==> config.mk <==
export PLATFORM = ihp-sg13g2
export DESIGN_NAME = sweep_voice_flat
export DESIGN_NICKNAME = d
export VERILOG_FILES = /design/src/rtl/sweep_voice_pkg.sv /design/src/rtl/sweep_voice_if.sv /design/src/rtl/sweep_voice_lfsr_step.sv /design/src/rtl/sweep_voice.sv /design/src/flat_wrapper.sv
export SDC_FILE = /design/constraint.sdc
export NUM_CORES = 1
export LEC_CHECK = 0
export BUFFER_PORTS_ARGS = -buffer_cell sg13g2_buf_2
export CORE_MARGIN = 35
export CORE_UTILIZATION = 45
export CTS_CLUSTER_SIZE = 6
export DETAILED_ROUTE_END_ITERATION = 8
export PLACE_DENSITY = 0.62
export SKIP_CTS_REPAIR_TIMING = 1
export SLEW_MARGIN = 15
export SYNTH_ARGS = -nofsm -noshare
export SYNTH_HDL_FRONTEND = slang
export SYNTH_SLANG_ARGS = --single-unit
export TNS_END_PERCENT = 50
==> constraint.sdc <==
create_clock -name i_Clk -period 3.9 [get_ports i_Clk]
set_input_delay 0 -clock i_Clk [delete_from_list [all_inputs] [get_ports i_Clk]]
set_output_delay 0 -clock i_Clk [all_outputs]
set_load 0.02 [all_outputs]
==> src/rtl/sweep_voice_pkg.sv <==
// Shared types and constants for the sweep_voice audio generator.
// Holds the voice mode encoding and the noise LFSR polynomial/seed.
package sweep_voice_pkg;

  typedef enum logic [1:0] {
    MODE_TONE       = 2'd0,
    MODE_SWEEP_UP   = 2'd1,
    MODE_SWEEP_DOWN = 2'd2,
    MODE_NOISE      = 2'd3
  } mode_e;

  localparam int LFSR_W = 15;

  // x^15 + x^14 + 1: feedback from state bits 14 and 13
  localparam logic [LFSR_W-1:0] LFSR_TAPS = 15'h6000;
  localparam logic [LFSR_W-1:0] LFSR_SEED = 15'h0001;

endpackage

==> src/rtl/sweep_voice_if.sv <==
// Config valid/ready bundle for sweep_voice.
// master drives the i_Cfg_* offer, slave returns o_Cfg_Ready.
interface sweep_voice_if #(
  parameter int CNT_W = 16,
  parameter int VOL_W = 3
);

  logic             i_Cfg_Valid;
  logic             o_Cfg_Ready;
  logic [1:0]       i_Cfg_Mode;
  logic [CNT_W-1:0] i_Cfg_Period;
  logic [CNT_W-1:0] i_Cfg_Step;
  logic [CNT_W-1:0] i_Cfg_Limit;
  logic [VOL_W-1:0] i_Cfg_Volume;

  modport master (
    output i_Cfg_Valid,
    output i_Cfg_Mode,
    output i_Cfg_Period,
    output i_Cfg_Step,
    output i_Cfg_Limit,
    output i_Cfg_Volume,
    input  o_Cfg_Ready
  );

  modport slave (
    input  i_Cfg_Valid,
    input  i_Cfg_Mode,
    input  i_Cfg_Period,
    input  i_Cfg_Step,
    input  i_Cfg_Limit,
    input  i_Cfg_Volume,
    output o_Cfg_Ready
  );

endinterface

==> src/rtl/sweep_voice_lfsr_step.sv <==
// Fibonacci LFSR for the noise voice; advances on i_Adv.
// Ports: i_Clk, i_Reset_n, i_Adv strobe, o_Bit = next feedback bit.
module lfsr_step
  import sweep_voice_pkg::*;
(
  input  logic i_Clk,
  input  logic i_Reset_n,
  input  logic i_Adv,
  output logic o_Bit
);

  logic [LFSR_W-1:0] state;
  logic [LFSR_W-1:0] nxt;
  logic              fb;

  always_comb begin
    fb  = ^(state & LFSR_TAPS);
    nxt = {state[LFSR_W-2:0], fb};
  end

  // o_Bit is the bit that becomes state[0] on this advance
  assign o_Bit = fb;

  // reseed guard keeps the register out of the all-zero lockup
  always_ff @(posedge i_Clk or negedge i_Reset_n) begin
    if (!i_Reset_n) begin
      state <= LFSR_SEED;
    end else if (i_Adv) begin
      state <= (nxt == '0) ? LFSR_SEED : nxt;
    end
  end

endmodule

==> src/rtl/sweep_voice.sv <==
// Single audio voice: PWM-gated tone, up/down sweep or LFSR noise.
// Ports: i_Clk, i_Reset_n, i_Enable, cfg (slave), o_Out, o_Phase, o_Sweep_Done.
module sweep_voice
  import sweep_voice_pkg::*;
#(
  parameter int CNT_W = 16,
  parameter int VOL_W = 3
) (
  input  logic         i_Clk,
  input  logic         i_Reset_n,
  input  logic         i_Enable,
  sweep_voice_if.slave cfg,
  output logic         o_Out,
  output logic         o_Phase,
  output logic         o_Sweep_Done
);

  localparam int TW = CNT_W + VOL_W + 1;

  logic [CNT_W-1:0] cnt;
  logic             phase;
  logic             pending;
  logic             done_seen;

  mode_e            mode;
  logic [CNT_W-1:0] period;
  logic [CNT_W-1:0] step;
  logic [CNT_W-1:0] limit;
  logic [VOL_W-1:0] volume;

  mode_e            sh_mode;
  logic [CNT_W-1:0] sh_period;
  logic [CNT_W-1:0] sh_step;
  logic [CNT_W-1:0] sh_limit;
  logic [VOL_W-1:0] sh_volume;

  logic             term;
  logic             xfer;
  logic             apply;
  logic             is_sweep;
  logic             lfsr_adv;
  logic             lfsr_bit;
  mode_e            eff_mode;
  logic [CNT_W:0]   sum_up;
  logic [CNT_W:0]   lim_up;
  logic [CNT_W-1:0] swept;
  logic [TW-1:0]    prod;
  logic [TW-1:0]    thresh;
  logic             cnt_lt;

  assign cfg.o_Cfg_Ready = ~pending;

  always_comb begin
    term     = i_Enable && (cnt == period);
    xfer     = cfg.i_Cfg_Valid && !pending;
    // shadow lands on an event, or straight away while stopped
    apply    = pending && (term || !i_Enable);
    eff_mode = apply ? sh_mode : mode;
    lfsr_adv = term && (eff_mode == MODE_NOISE);
    is_sweep = (mode == MODE_SWEEP_UP) ||
               (mode == MODE_SWEEP_DOWN);
  end

  // one-bit-wider sums so the limit compare cannot wrap
  always_comb begin
    sum_up = {1'b0, period} + {1'b0, step};
    lim_up = {1'b0, limit} + {1'b0, step};
    swept  = period;
    unique case (1'b1)
      mode == MODE_SWEEP_UP: begin
        if (sum_up >= {1'b0, limit}) swept = limit;
        else                         swept = sum_up[CNT_W-1:0];
      end
      mode == MODE_SWEEP_DOWN: begin
        if ({1'b0, period} < lim_up) swept = limit;
        else                         swept = period - step;
      end
      default: swept = period;
    endcase
  end

  // high-half duty threshold: (period+1)*volume / 2^VOL_W
  always_comb begin
    prod   = ({{(VOL_W+1){1'b0}}, period} + TW'(1)) *
             {{(CNT_W+1){1'b0}}, volume};
    thresh = prod >> VOL_W;
    cnt_lt = {{(VOL_W+1){1'b0}}, cnt} < thresh;
  end

  lfsr_step u_lfsr (
    .i_Clk     (i_Clk),
    .i_Reset_n (i_Reset_n),
    .i_Adv     (lfsr_adv),
    .o_Bit     (lfsr_bit)
  );

  always_ff @(posedge i_Clk or negedge i_Reset_n) begin
    if (!i_Reset_n) begin
      cnt          <= '0;
      phase        <= 1'b0;
      pending      <= 1'b0;
      done_seen    <= 1'b0;
      mode         <= MODE_TONE;
      period       <= '1;
      step         <= '0;
      limit        <= '0;
      volume       <= '0;
      sh_mode      <= MODE_TONE;
      sh_period    <= '0;
      sh_step      <= '0;
      sh_limit     <= '0;
      sh_volume    <= '0;
      o_Out        <= 1'b0;
      o_Phase      <= 1'b0;
      o_Sweep_Done <= 1'b0;
    end else begin
      o_Phase      <= phase;
      o_Sweep_Done <= 1'b0;

      if (xfer) begin
        sh_mode   <= mode_e'(cfg.i_Cfg_Mode);
        sh_period <= cfg.i_Cfg_Period;
        sh_step   <= cfg.i_Cfg_Step;
        sh_limit  <= cfg.i_Cfg_Limit;
        sh_volume <= cfg.i_Cfg_Volume;
        pending   <= 1'b1;
      end

      if (apply) begin
        mode      <= sh_mode;
        period    <= sh_period;
        step      <= sh_step;
        limit     <= sh_limit;
        volume    <= sh_volume;
        done_seen <= 1'b0;
        pending   <= 1'b0;
      end

      if (!i_Enable) begin
        cnt   <= '0;
        phase <= 1'b0;
        o_Out <= 1'b0;
      end else begin
        o_Out <= phase & cnt_lt;
        if (term) begin
          cnt <= '0;
          if (eff_mode == MODE_NOISE) phase <= lfsr_bit;
          else                        phase <= ~phase;
          // an applying event takes the new period as-is
          if (!apply && is_sweep) begin
            period <= swept;
            if ((swept == limit) && !done_seen) begin
              o_Sweep_Done <= 1'b1;
              done_seen    <= 1'b1;
            end
          end
        end else begin
          cnt <= cnt + 1'b1;
        end
      end
    end
  end

endmodule
==> src/flat_wrapper.sv <==
// flat-port wrapper written by rule: the top's interface ports become plain ports
module sweep_voice_flat import sweep_voice_pkg::*;
#(
  parameter int CNT_W = 16,
  parameter int VOL_W = 3
)
  (i_Clk, i_Reset_n, i_Enable, o_Out, o_Phase, o_Sweep_Done, cfg_i_Cfg_Valid, cfg_i_Cfg_Mode, cfg_i_Cfg_Period, cfg_i_Cfg_Step, cfg_i_Cfg_Limit, cfg_i_Cfg_Volume, cfg_o_Cfg_Ready);
  sweep_voice_if #(.CNT_W(CNT_W), .VOL_W(VOL_W)) cfg_i ();
  input  logic i_Clk;
  input  logic i_Reset_n;
  input  logic i_Enable;
  output logic o_Out;
  output logic o_Phase;
  output logic o_Sweep_Done;
  input wire logic [$bits(cfg_i.i_Cfg_Valid)-1:0] cfg_i_Cfg_Valid;
  input wire logic [$bits(cfg_i.i_Cfg_Mode)-1:0] cfg_i_Cfg_Mode;
  input wire logic [$bits(cfg_i.i_Cfg_Period)-1:0] cfg_i_Cfg_Period;
  input wire logic [$bits(cfg_i.i_Cfg_Step)-1:0] cfg_i_Cfg_Step;
  input wire logic [$bits(cfg_i.i_Cfg_Limit)-1:0] cfg_i_Cfg_Limit;
  input wire logic [$bits(cfg_i.i_Cfg_Volume)-1:0] cfg_i_Cfg_Volume;
  output wire logic [$bits(cfg_i.o_Cfg_Ready)-1:0] cfg_o_Cfg_Ready;
  assign cfg_i.i_Cfg_Valid = cfg_i_Cfg_Valid;
  assign cfg_i.i_Cfg_Mode = cfg_i_Cfg_Mode;
  assign cfg_i.i_Cfg_Period = cfg_i_Cfg_Period;
  assign cfg_i.i_Cfg_Step = cfg_i_Cfg_Step;
  assign cfg_i.i_Cfg_Limit = cfg_i_Cfg_Limit;
  assign cfg_i.i_Cfg_Volume = cfg_i_Cfg_Volume;
  assign cfg_o_Cfg_Ready = cfg_i.o_Cfg_Ready;
  sweep_voice #(.CNT_W(CNT_W), .VOL_W(VOL_W)) u_core (.i_Clk(i_Clk), .i_Reset_n(i_Reset_n), .i_Enable(i_Enable), .cfg(cfg_i), .o_Out(o_Out), .o_Phase(o_Phase), .o_Sweep_Done(o_Sweep_Done));
endmodule
==> results by group, run 1 <==
Setup path
  • CP max stage delay: 0.45 ns
  • R2r endpoint: u_core.period[0]$_DFF_PN1_
  • Crit-path max FO: 7
  • CP endpoint kind: flop
  • R2R Setup Slk: 0.30 ns
  • Top delay family on crit path: compound AO/OA/AOI/OAI gates
  • CP Cell Sequence: nand2b_1 -> a21oi_2 -> o21ai_1 -> a21oi_2 -> a221oi_1 -> nor2_1 -> o21ai_1 -> xnor2_1 -> a221oi_1 -> a21oi_1 -> o21ai_1 -> a21oi_2 -> o21ai_1 -> nand3b_1 -> buf_4 -> mux2_1 -> a21oi_1 -> o21ai_1
  • Most frequent CP cell: o21ai_1
  • Worst path buffer plus inverter count: 1
  • Worst EP required: 4.14 ns
  • Crit Path Category: flop to flop
  • Startpoint Class: flop
  • Arrival @ worst endpoint: 3.83 ns
  • RR Startpoint: u_core.period[0]$_DFF_PN1_
  • CP max stage cell: nand3b_1
  • FF-to-FF path depth: 18

STA
  • Fmax: 278 MHz
  • Worst-Margin Slew: 0.529 ns
  • Unrepaired setup endpoints after global routing: no
  • Crit share post-route: 0.923
  • Final setup vio count: 0
  • Fin Clk Skew: 0.00951 ns
  • Hold Fails Final Rpt: 0
  • Max_slew headroom: 0.789
  • Max-fanout violation count: 1
  • Count of pins over their slew limit: 0
  • Crit path time final: 3.60 ns
  • Hold WS: 0.0470 ns
  • Setup total negative slack: 0 ns

Clock network
  • H-tree level count: 5
  • Num CTS Buffers: 49
  • CTS tree: done
  • Clock sinks: 143
  • Clock slew at reported path FFs: 0.03 ns
  • Clock Tree Buf Depth: 3
  • CTS root buf: buf_8
  • Worst-Skew Late Latency: 0.38 ns

Floorplan
  • FP Rows: 61
  • Ports: 61
  • Die Span Y: 306 um
  • Initial Utilization: 0.461
  • Tap Cells: 0
  • Die W: 306 um
  • Die ar.: 0.0936 mm2
  • Core Region: 0.0543 mm2

Yosys
  • Sequential area share after synthesis: 0.280
  • Post-Synthesis Cells: 1,902
  • Mapped cell area: 0.0251 mm2
  • #FFs+latches synth: 143
  • Area leader, netlist: dfrbpq_1
  • Post-Syn Nets: 1,959
  • Synth area leaders: dfrbpq_1 (28%), mux2_1 (8.9%), o21ai_1 (6.9%), nor2_1 (4.9%), nand2_1 (4.7%)
  • Top cell type's share of synthesized area: 0.280
  • Count leader, synth: o21ai_1
  • Post-synth top flop: dfrbpq_1
  • Mean Syn Cell Area: 13.2 um2
  • Synth top cells by count: o21ai_1 (192), nor2_1 (169), nand2_1 (162)
  • Unique cell type count in the Yosys netlist: 38
  • Yosys warning total: 1

Drt
  • Antenna Violating Nets Remaining: 0
  • Wire per inst: 28.4 um
  • Vias per cell: 6.81
  • Drt drc: 0
  • Iter 0 DRT Violations: 1,011
  • Total wire length: 58,000 um
  • Router iterations before antenna repair: 5
  • Vias: 13,900

Global route
  • Grt Metal3 use: 0.131
  • Grt ovf: 0
  • Largest net degree at the start of global routing: 17
  • Global-route Metal2 utilization: 0.185
  • Metal4 Use GR: 0.00206
  • Grt peak-use layer: Metal2
  • Vias in the first global route: 13,500
  • Initial antenna violation count: 0
  • Gr usage total: 0.0783
  • First-pass GRT wire length: 88,400 um

Layout
  • Antenna diodes: 0
  • Share of cells above drive strength 1: 0.0647
  • P&R area growth vs syn: 8.68%
  • Nets: 2,085

Worst hold path
  • Hold crit path type: input port to flop
  • Hold depth: 3
  • Hold_sp: cfg_i_Cfg_Valid
  • Hold Path End: u_core.sh_step[15]$_DFFE_PN0P_

Place
  • Number of port buffers: 60
  • Detailed Place HPWL: 46,100 um
  • RD Place Congestion: 0.506

Power and ir drop
  • Max IR drop VDD: 11,800 uV
  • Pwr/cell area: 409 mW/mm2
  • Leak pwr: 1850 nW

Flow run
  • Max-cap violations: 0

Run status
  • Failing checks: max-fanout violations
  • Status: finished with violations
## through the flow
step                      area (um2)  instances  setup slack [ns]   util  total power, mW
after floorplan                25100       1902              1.14      -             8.08
after global placement         24800       1922             0.420  0.456             9.06
after detailed placement       24800       1922             0.389  0.456             9.16
after CTS                      26300       1986             0.368  0.485             11.0
after global routing           27200       2041         0.0000213  0.501             11.9
final                          27200       2041             0.301  0.501             11.2
## worst register-to-register path: stages (launching register included)
cell and delay [ns]:
dfrbpq_1 0.27, nand2b_1 0.22, a21oi_2 0.11, o21ai_1 0.17
a21oi_2 0.14, a221oi_1 0.30, nor2_1 0.23, o21ai_1 0.22
xnor2_1 0.24, a221oi_1 0.20, a21oi_1 0.10, o21ai_1 0.06
a21oi_2 0.12, o21ai_1 0.06, nand3b_1 0.45, buf_4 0.22
mux2_1 0.15, a21oi_1 0.06, o21ai_1 0.12
## where the power goes
part	internal [mW]	switching (mW)
registers	2.42	0.270
logic	2.60	4.07
clock network	1.23	0.572
## per-layer routing
layer / share of wire / wire (um)
Metal3: 0.46 / 26600
Metal2: 0.49 / 28100
Metal4: 0.054 / 3110
Metal5: 0.0035 / 203
## placed cells by master (no fill, tap or decap), types with 36 or more instances in the layout
cell | Yosys | layout
o21ai_1 | 192 | 192
buf_1 | 132 | 188
nor2_1 | 169 | 169
nand2_1 | 162 | 162
dfrbpq_1 | 143 | 143
mux2_1 | 123 | 123
a21oi_1 | 117 | 117
nand3_1 | 85 | 85
xnor2_1 | 80 | 80
inv_1 | 63 | 78
buf_2 | 53 | 62
nor3_1 | 58 | 58
dlygate4sd3_1 | 0 | 55
a221oi_1 | 50 | 50
nor2b_1 | 48 | 48
xor2_1 | 45 | 45
nand4_1 | 40 | 40
and2_1 | 40 | 40
a21o_1 | 40 | 40
nand2b_1 | 38 | 38
a22oi_1 | 37 | 37
nor4_1 | 36 | 36
## sequential cells by signal (all words and copies together), names as in the netlist, 2 cells and up
signal,flops
u_core.cnt,16
u_core.limit,16
u_core.mode,2
u_core.period,16
u_core.sh_limit,16
u_core.sh_mode,2
u_core.sh_period,16
u_core.sh_step,16
u_core.sh_volume,3
u_core.step,16
u_core.u_lfsr.state,15
u_core.volume,3
## cell type report
cell class	count	area, um2
fillers	3202	27100
inverters	64	350
repair buffers	306	2840
flip-flops and latches	143	7010
clock inverters	15	81.6
clock buffers	49	1500
multi-input cells	1464	15500
## kinds of logic (layout without fill, tap and decap cells)
family                    after synthesis  after routing  share of synthesized area
muxes                                 124            124                     0.0898
AOI/OAI and AO/OA                     440            440                      0.179
xor gates and xnor gates              125            125                     0.0724
and+or+nand+nor                       775            775                      0.275
buffers and inverters                 295            434                      0.104
DFF                                   143            143                      0.280
## worst max path at each step
stage                                            end  slack (ns)                       start  depth (start not counted)
after floorplan               u_core.o_Out$_DFF_PN0_        1.14  u_core.period[1]$_DFF_PN1_                         23
after global routing      u_core.period[7]$_DFF_PN1_     0.00002  u_core.step[0]$_DFFE_PN0P_                         19
after detailed placement  u_core.period[0]$_DFF_PN1_        0.39  u_core.step[0]$_DFFE_PN0P_                         18
after CTS                 u_core.period[0]$_DFF_PN1_        0.37  u_core.period[0]$_DFF_PN1_                         18
final                     u_core.period[0]$_DFF_PN1_        0.30  u_core.period[0]$_DFF_PN1_                         18
after global placement    u_core.period[0]$_DFF_PN1_        0.42  u_core.step[0]$_DFFE_PN0P_                         18
No activity file was read; power rests on OpenSTA's default activity.
==> inputs of run 2 (changes only) <==
ABC_AREA = 1   (was unset)
PLACE_DENSITY = 0.63   (was 0.62)
==> results by group, run 2 <==
Power and ir drop
  • Internal power: 5.02 mW
  • Pwr/cell area: 355 mW/mm2
  • Total power draw: 8.27 mW
  • Max IR drop VDD: 43,900 uV
  • Switching Share: 0.392
  • Leak pwr: 1430 nW
  • Comb power frac: 0.473
  • Clock share of power: 0.216
  • NetSw: 3.24 mW
  • Sequential Power Share: 0.311

Drt
  • Vias per cell: 6.01
  • Vias: 11,300
  • Metal4 WL: 2340 um
  • Antenna Violating Nets Remaining: 0
  • Iter 0 DRT Violations: 593
  • Wire per inst: 25.3 um
  • Drt drc: 0
  • Router iterations before antenna repair: 4
  • Wire length on Metal2: 23,500 um
  • Metal3 WL: 21,800 um
  • Total wire length: 47,600 um
  • DR top layer: Metal5

Yosys
  • Post-synth top flop: dfrbpq_1
  • Count leader, synth: nand2_1
  • Post-Synthesis Cells: 1,685
  • Synth top cells by count: nand2_1 (420), nor2_1 (239), inv_1 (187)
  • Mean Syn Cell Area: 12.1 um2
  • Top cell type's share of synthesized area: 0.345
  • Synth area leaders: dfrbpq_1 (34%), nand2_1 (15%), nor2_1 (8.5%), nand3_1 (5.0%), inv_1 (5.0%)
  • #FFs+latches synth: 143
  • Mapped cell area: 0.0203 mm2
  • Unique cell type count in the Yosys netlist: 33
  • Sequential area share after synthesis: 0.345
  • Area leader, netlist: dfrbpq_1
  • Post-Syn Nets: 1,742
  • Yosys warning total: 1

Place
  • RD Place Congestion: 0.530
  • Post-Place Cell Area: 0.0207 mm2
  • Number of port buffers: 60
  • Detailed Place HPWL: 38,400 um
  • Pre-CTS setup slack: 0.416 ns

Clock network
  • Clock sinks: 143
  • Worst-Skew Late Latency: 0.38 ns
  • Clock slew at reported path FFs: 0.03 ns
  • H-tree level count: 5
  • CTS root buf: buf_8
  • Clock Tree Buf Depth: 3
  • Num CTS Buffers: 49
  • CTS tree: done

STA
  • Fmax: 281 MHz
  • Crit share post-route: 0.912
  • Max_slew headroom: 0.884
  • Unrepaired setup endpoints after global routing: no
  • Max-fanout violation count: 1
  • Final worst slack: 0.344 ns
  • Hold WS: 0.133 ns
  • Final setup vio count: 0
  • Hold Fails Final Rpt: 0
  • Fin Clk Skew: 0.0109 ns
  • Worst-Margin Slew: 0.290 ns
  • Count of pins over their slew limit: 0
  • Setup total negative slack: 0 ns
  • Crit path time final: 3.56 ns

Setup path
  • Crit-path max FO: 8
  • Crit Path Category: flop to flop
  • Arrival @ worst endpoint: 3.82 ns
  • Worst EP required: 4.16 ns
  • Worst path buffer plus inverter count: 2
  • Startpoint Class: flop
  • CP max stage delay: 0.23 ns
  • Most frequent CP cell: nand2_1
  • Top delay family on crit path: simple AND/OR/NAND/NOR gates
  • CP endpoint kind: flop
  • CP max stage cell: dfrbpq_1

Floorplan
  • Die Span Y: 282 um
  • Core Region: 0.0441 mm2
  • Ports: 61
  • Initial Utilization: 0.460
  • Tap Cells: 0
  • FP Rows: 55
  • Die ar.: 0.0798 mm2
  • Die W: 282 um

Flow run
  • Max-cap violations: 0

Layout
  • Antenna diodes: 0
  • Nets: 1,926
  • Post-layout instance area: 0.0233 mm2
  • Most frequent cells in the layout: nand2_1 (420), nor2_1 (239), inv_1 (202)
  • Share of cells above drive strength 1: 0.0808
  • P&R area growth vs syn: 14.8%
  • Most common cell after layout, fill and taps aside: nand2_1

Global route
  • Largest net degree at the start of global routing: 17
  • Initial antenna violation count: 0
  • Vias in the first global route: 10,800
  • First-pass GRT wire length: 72,300 um
  • Grt ovf: 0
  • Gr usage total: 0.0765

Run status
  • Status: finished with violations
  • Failing checks: max-fanout violations

Worst hold path
  • Hold crit path type: input port to flop
## run 2: cells by family after synthesis
group,after synthesis,share of synthesized area
and+or+nand+nor,934,0.366
xor gates and xnor gates,86,0.0615
DFF,143,0.345
AOI/OAI and AO/OA,212,0.101
muxes,42,0.0375
buffers and inverters,268,0.0891
## run 2: power by group through the flow
stage / registers (mW) / clock network [mW] / logic (mW)
2_1_floorplan: 2.44 / 0 / 3.13
3_3_place_gp: 2.59 / 0 / 3.77
3_5_place_dp: 2.59 / 0 / 3.79
4_1_cts: 2.57 / 1.80 / 3.81
5_1_grt: 2.60 / 1.87 / 4.36
6_report: 2.57 / 1.79 / 3.91
## run 2: layer usage
layer	vias up	global-route usage
Metal2	5131	0.181
Metal1	5850	-
Metal5	-	0
Metal4	3	0.00164
Metal3	329	0.129
## run 2: layout make-up
class | count | area, um2
Clock inverter | 15 | 81.6
Clock buffer | 49 | 1500
Inverter | 191 | 1050
Timing Repair Buffer | 210 | 2180
Fill cell | 2601 | 20800
Sequential cell | 143 | 7010
Multi-Input combinational cell | 1274 | 11500
## run 2: worst paths after layout
check / startpoint / to / slack (ns) / cells after the start
setup / recovery: u_core.period[1]$_DFF_PN1_ / u_core.done_seen$_DFF_PN0_ / 0.34 / 32
hold / removal: cfg_i_Cfg_Valid / u_core.sh_period[1]$_DFFE_PN0P_ / 0.13 / 4
setup reg to reg: u_core.period[1]$_DFF_PN1_ / u_core.done_seen$_DFF_PN0_ / 0.34 / 32
hold reg to reg: u_core.phase$_DFFE_PN0P_ / u_core.o_Phase$_DFF_PN0_ / 0.24 / 0
max in group asynchronous: i_Reset_n / u_core.sh_limit[7]$_DFFE_PN0P_ / 2.55 / 6
min in group asynchronous: i_Reset_n / u_core.u_lfsr.state[3]$_DFFE_PN0P_ / 0.22 / 2
## run 2: worst reg2reg max path: cells and delay by family, from the launching register on
family	cells	stage delay (ns)
and+or+nand+nor	28	2.50
buffers and inverters	2	0.36
AOI/OAI and AO/OA	1	0.12
DFF	1	0.23
xor gates and xnor gates	1	0.23
## run 2: per-stage QoR
stage,util,std cells
after floorplan,-,1685
after global placement,0.470,1758
after detailed placement,0.470,1758
after CTS,0.506,1822
after global routing,0.528,1882
final,0.528,1882
==> inputs of run 3 (changes only) <==
SYNTH_HIERARCHICAL = 1   (was unset)
==> results by group, run 3 <==
Global route
  • Initial antenna violation count: 0
  • Largest net degree at the start of global routing: 17
  • Grt ovf: 0
  • Gr usage total: 0.0690
  • Vias in the first global route: 10,600
  • First-pass GRT wire length: 66,900 um

STA
  • Count of pins over their slew limit: 0
  • Crit path time final: 3.36 ns
  • Final setup vio count: 0
  • Max-fanout violation count: 1
  • Max_slew headroom: 0.844
  • Crit share post-route: 0.862
  • Fmax: 297 MHz
  • Worst-Margin Slew: 0.391 ns
  • Final worst slack: 0.537 ns
  • Setup total negative slack: 0 ns
  • Unrepaired setup endpoints after global routing: no
  • Fin Clk Skew: 0.00785 ns
  • Hold Fails Final Rpt: 0

Power and ir drop
  • Leak pwr: 1490 nW
  • Pwr/cell area: 353 mW/mm2
  • Max IR drop VDD: 14,500 uV

Drt
  • Wire per inst: 23.2 um
  • Antenna Violating Nets Remaining: 0
  • Vias: 10,800
  • Drt drc: 0
  • Router iterations before antenna repair: 5
  • Total wire length: 43,400 um
  • Iter 0 DRT Violations: 482
  • Vias per cell: 5.78

Yosys
  • Count leader, synth: nand2_1
  • Top cell type's share of synthesized area: 0.338
  • Yosys warning total: 5
  • Area leader, netlist: dfrbpq_1
  • Mean Syn Cell Area: 12.3 um2
  • Post-synth top flop: dfrbpq_1
  • Synth top cells by count: nand2_1 (400), nor2_1 (214), inv_1 (173)
  • Post-Synthesis Cells: 1,680
  • Post-synthesis compound-gate area fraction: 0.0953
  • Mapped cell area: 0.0207 mm2
  • Sequential area share after synthesis: 0.338
  • #FFs+latches synth: 143
  • Simple-gate area share of the yosys netlist: 0.370
  • Largest family of logic cells by synthesized area: simple AND/OR/NAND/NOR gates
  • Post-Syn Nets: 1,737
  • Xor-xnor portion of the synthesized cell area: 0.0616
  • Unique cell type count in the Yosys netlist: 35
  • Synth area leaders: dfrbpq_1 (34%), nand2_1 (14%), nor2_1 (7.5%), nand3_1 (5.0%), inv_1 (4.5%)
  • Mux cell area share after synthesis: 0.0350

Clock network
  • CTS tree: done
  • H-tree level count: 5
  • Clock Tree Buf Depth: 3
  • Clock slew at reported path FFs: 0.03 ns
  • CTS root buf: buf_8
  • Worst-Skew Late Latency: 0.37 ns
  • Clock sinks: 143
  • Num CTS Buffers: 49

Place
  • Pre-CTS setup slack: 0.600 ns
  • RD Place Congestion: 0.491
  • Detailed Place HPWL: 34,700 um
  • Number of port buffers: 60

Layout
  • P&R area growth vs syn: 13.0%
  • Most common cell after layout, fill and taps aside: nand2_1
  • Seq. cell area: 0.00701 mm2
  • Share of cells above drive strength 1: 0.121
  • Nets: 1,911
  • Antenna diodes: 0
  • Most frequent cells in the layout: nand2_1 (400), nor2_1 (214), inv_1 (188)
  • Multi-input combinational cell area: 0.0116 mm2
  • Filler cells: 2,718

Setup path
  • Worst EP required: 4.16 ns
  • Arrival @ worst endpoint: 3.62 ns
  • R2R Setup Slk: 0.54 ns
  • CP max stage cell: nor2b_1
  • Crit Path Category: flop to flop
  • Crit-path max FO: 8
  • CP max stage delay: 0.32 ns
  • CP endpoint kind: flop
  • Startpoint Class: flop
  • Most frequent CP cell: nand2_1

Floorplan
  • Tap Cells: 0
  • Die Span Y: 285 um
  • Core Region: 0.0453 mm2
  • Initial Utilization: 0.457
  • FP Rows: 56
  • Die W: 285 um
  • Ports: 61
  • Die ar.: 0.0810 mm2

Run status
  • Failing checks: max-fanout violations
  • Status: finished with violations

Worst hold path
  • Hold crit path type: input port to flop

Flow run
  • Max-cap violations: 0
## run 3: worst paths after layout
| check | endpoint | cells after the start | from |
|---|---|---|---|
| worst max register to register | u_core/done_seen$_DFF_PN0_ | 33 | u_core/period[1]$_DFF_PN1_ |
| max in group asynchronous | u_core/sh_period[3]$_DFFE_PN0P_ | 7 | i_Reset_n |
| worst min register to register | u_core/o_Phase$_DFF_PN0_ | 0 | u_core/phase$_DFFE_PN0P_ |
| worst max-delay path | u_core/done_seen$_DFF_PN0_ | 33 | u_core/period[1]$_DFF_PN1_ |
| worst min-delay path | u_core/sh_period[8]$_DFFE_PN0P_ | 4 | cfg_i_Cfg_Valid |
| min in group asynchronous | u_core/u_lfsr/state[6]$_DFFE_PN0P_ | 2 | i_Reset_n |
## run 3: layer usage
layer | track usage | wire length [um] | vias up
Metal5 | 0 | 19 | -
Metal4 | 0.00162 | 1390 | 5
Metal3 | 0.116 | 19700 | 209
Metal2 | 0.162 | 22300 | 4798
Metal1 | - | - | 5781
## run 3: cells by family (layout without fill, tap and decap cells)
family,count (synthesis),count (layout)
AOI/OAI and AO/OA,202,202
DFF,143,143
muxes,40,40
xor gates and xnor gates,88,88
buffers and inverters,270,457
and+or+nand+nor,937,937
## run 3: where the power goes
part           internal [mW]  switching [mW]
Combinational           1.50            2.41
Sequential              2.35           0.226
Clock                   1.23           0.547
Total                   5.07            3.18
## run 3: critical path: cells and delay by family, from the launching register on
family / cells / cell delay (ns)
and+or+nand+nor: 29 / 2.53
AOI/OAI and AO/OA: 2 / 0.21
DFF: 1 / 0.19
buffers and inverters: 1 / 0.17
xor gates and xnor gates: 1 / 0.13
## run 3: through the flow
step | std cells | util | cell area [um2] | hold slack (ns) | total power [mW]
6_report | 1867 | 0.517 | 23400 | 0.0847 | 8.26
5_1_grt | 1867 | 0.517 | 23400 | 0.0879 | 8.86
4_1_cts | 1808 | 0.495 | 22500 | -0.234 | 8.20
3_5_place_dp | 1744 | 0.460 | 20900 | 0.177 | 6.39
3_3_place_gp | 1744 | 0.460 | 20900 | 0.174 | 6.35
2_1_floorplan | 1680 | - | 20700 | 0.0970 | 5.76
## run 3: final cells by class
type                            count  area share
Clock buffer                       49      0.0642
Inverter                          190      0.0456
Multi-Input combinational cell   1267       0.497
Sequential cell                   143       0.299
Clock inverter                     15     0.00349
Timing Repair Buffer              203      0.0904
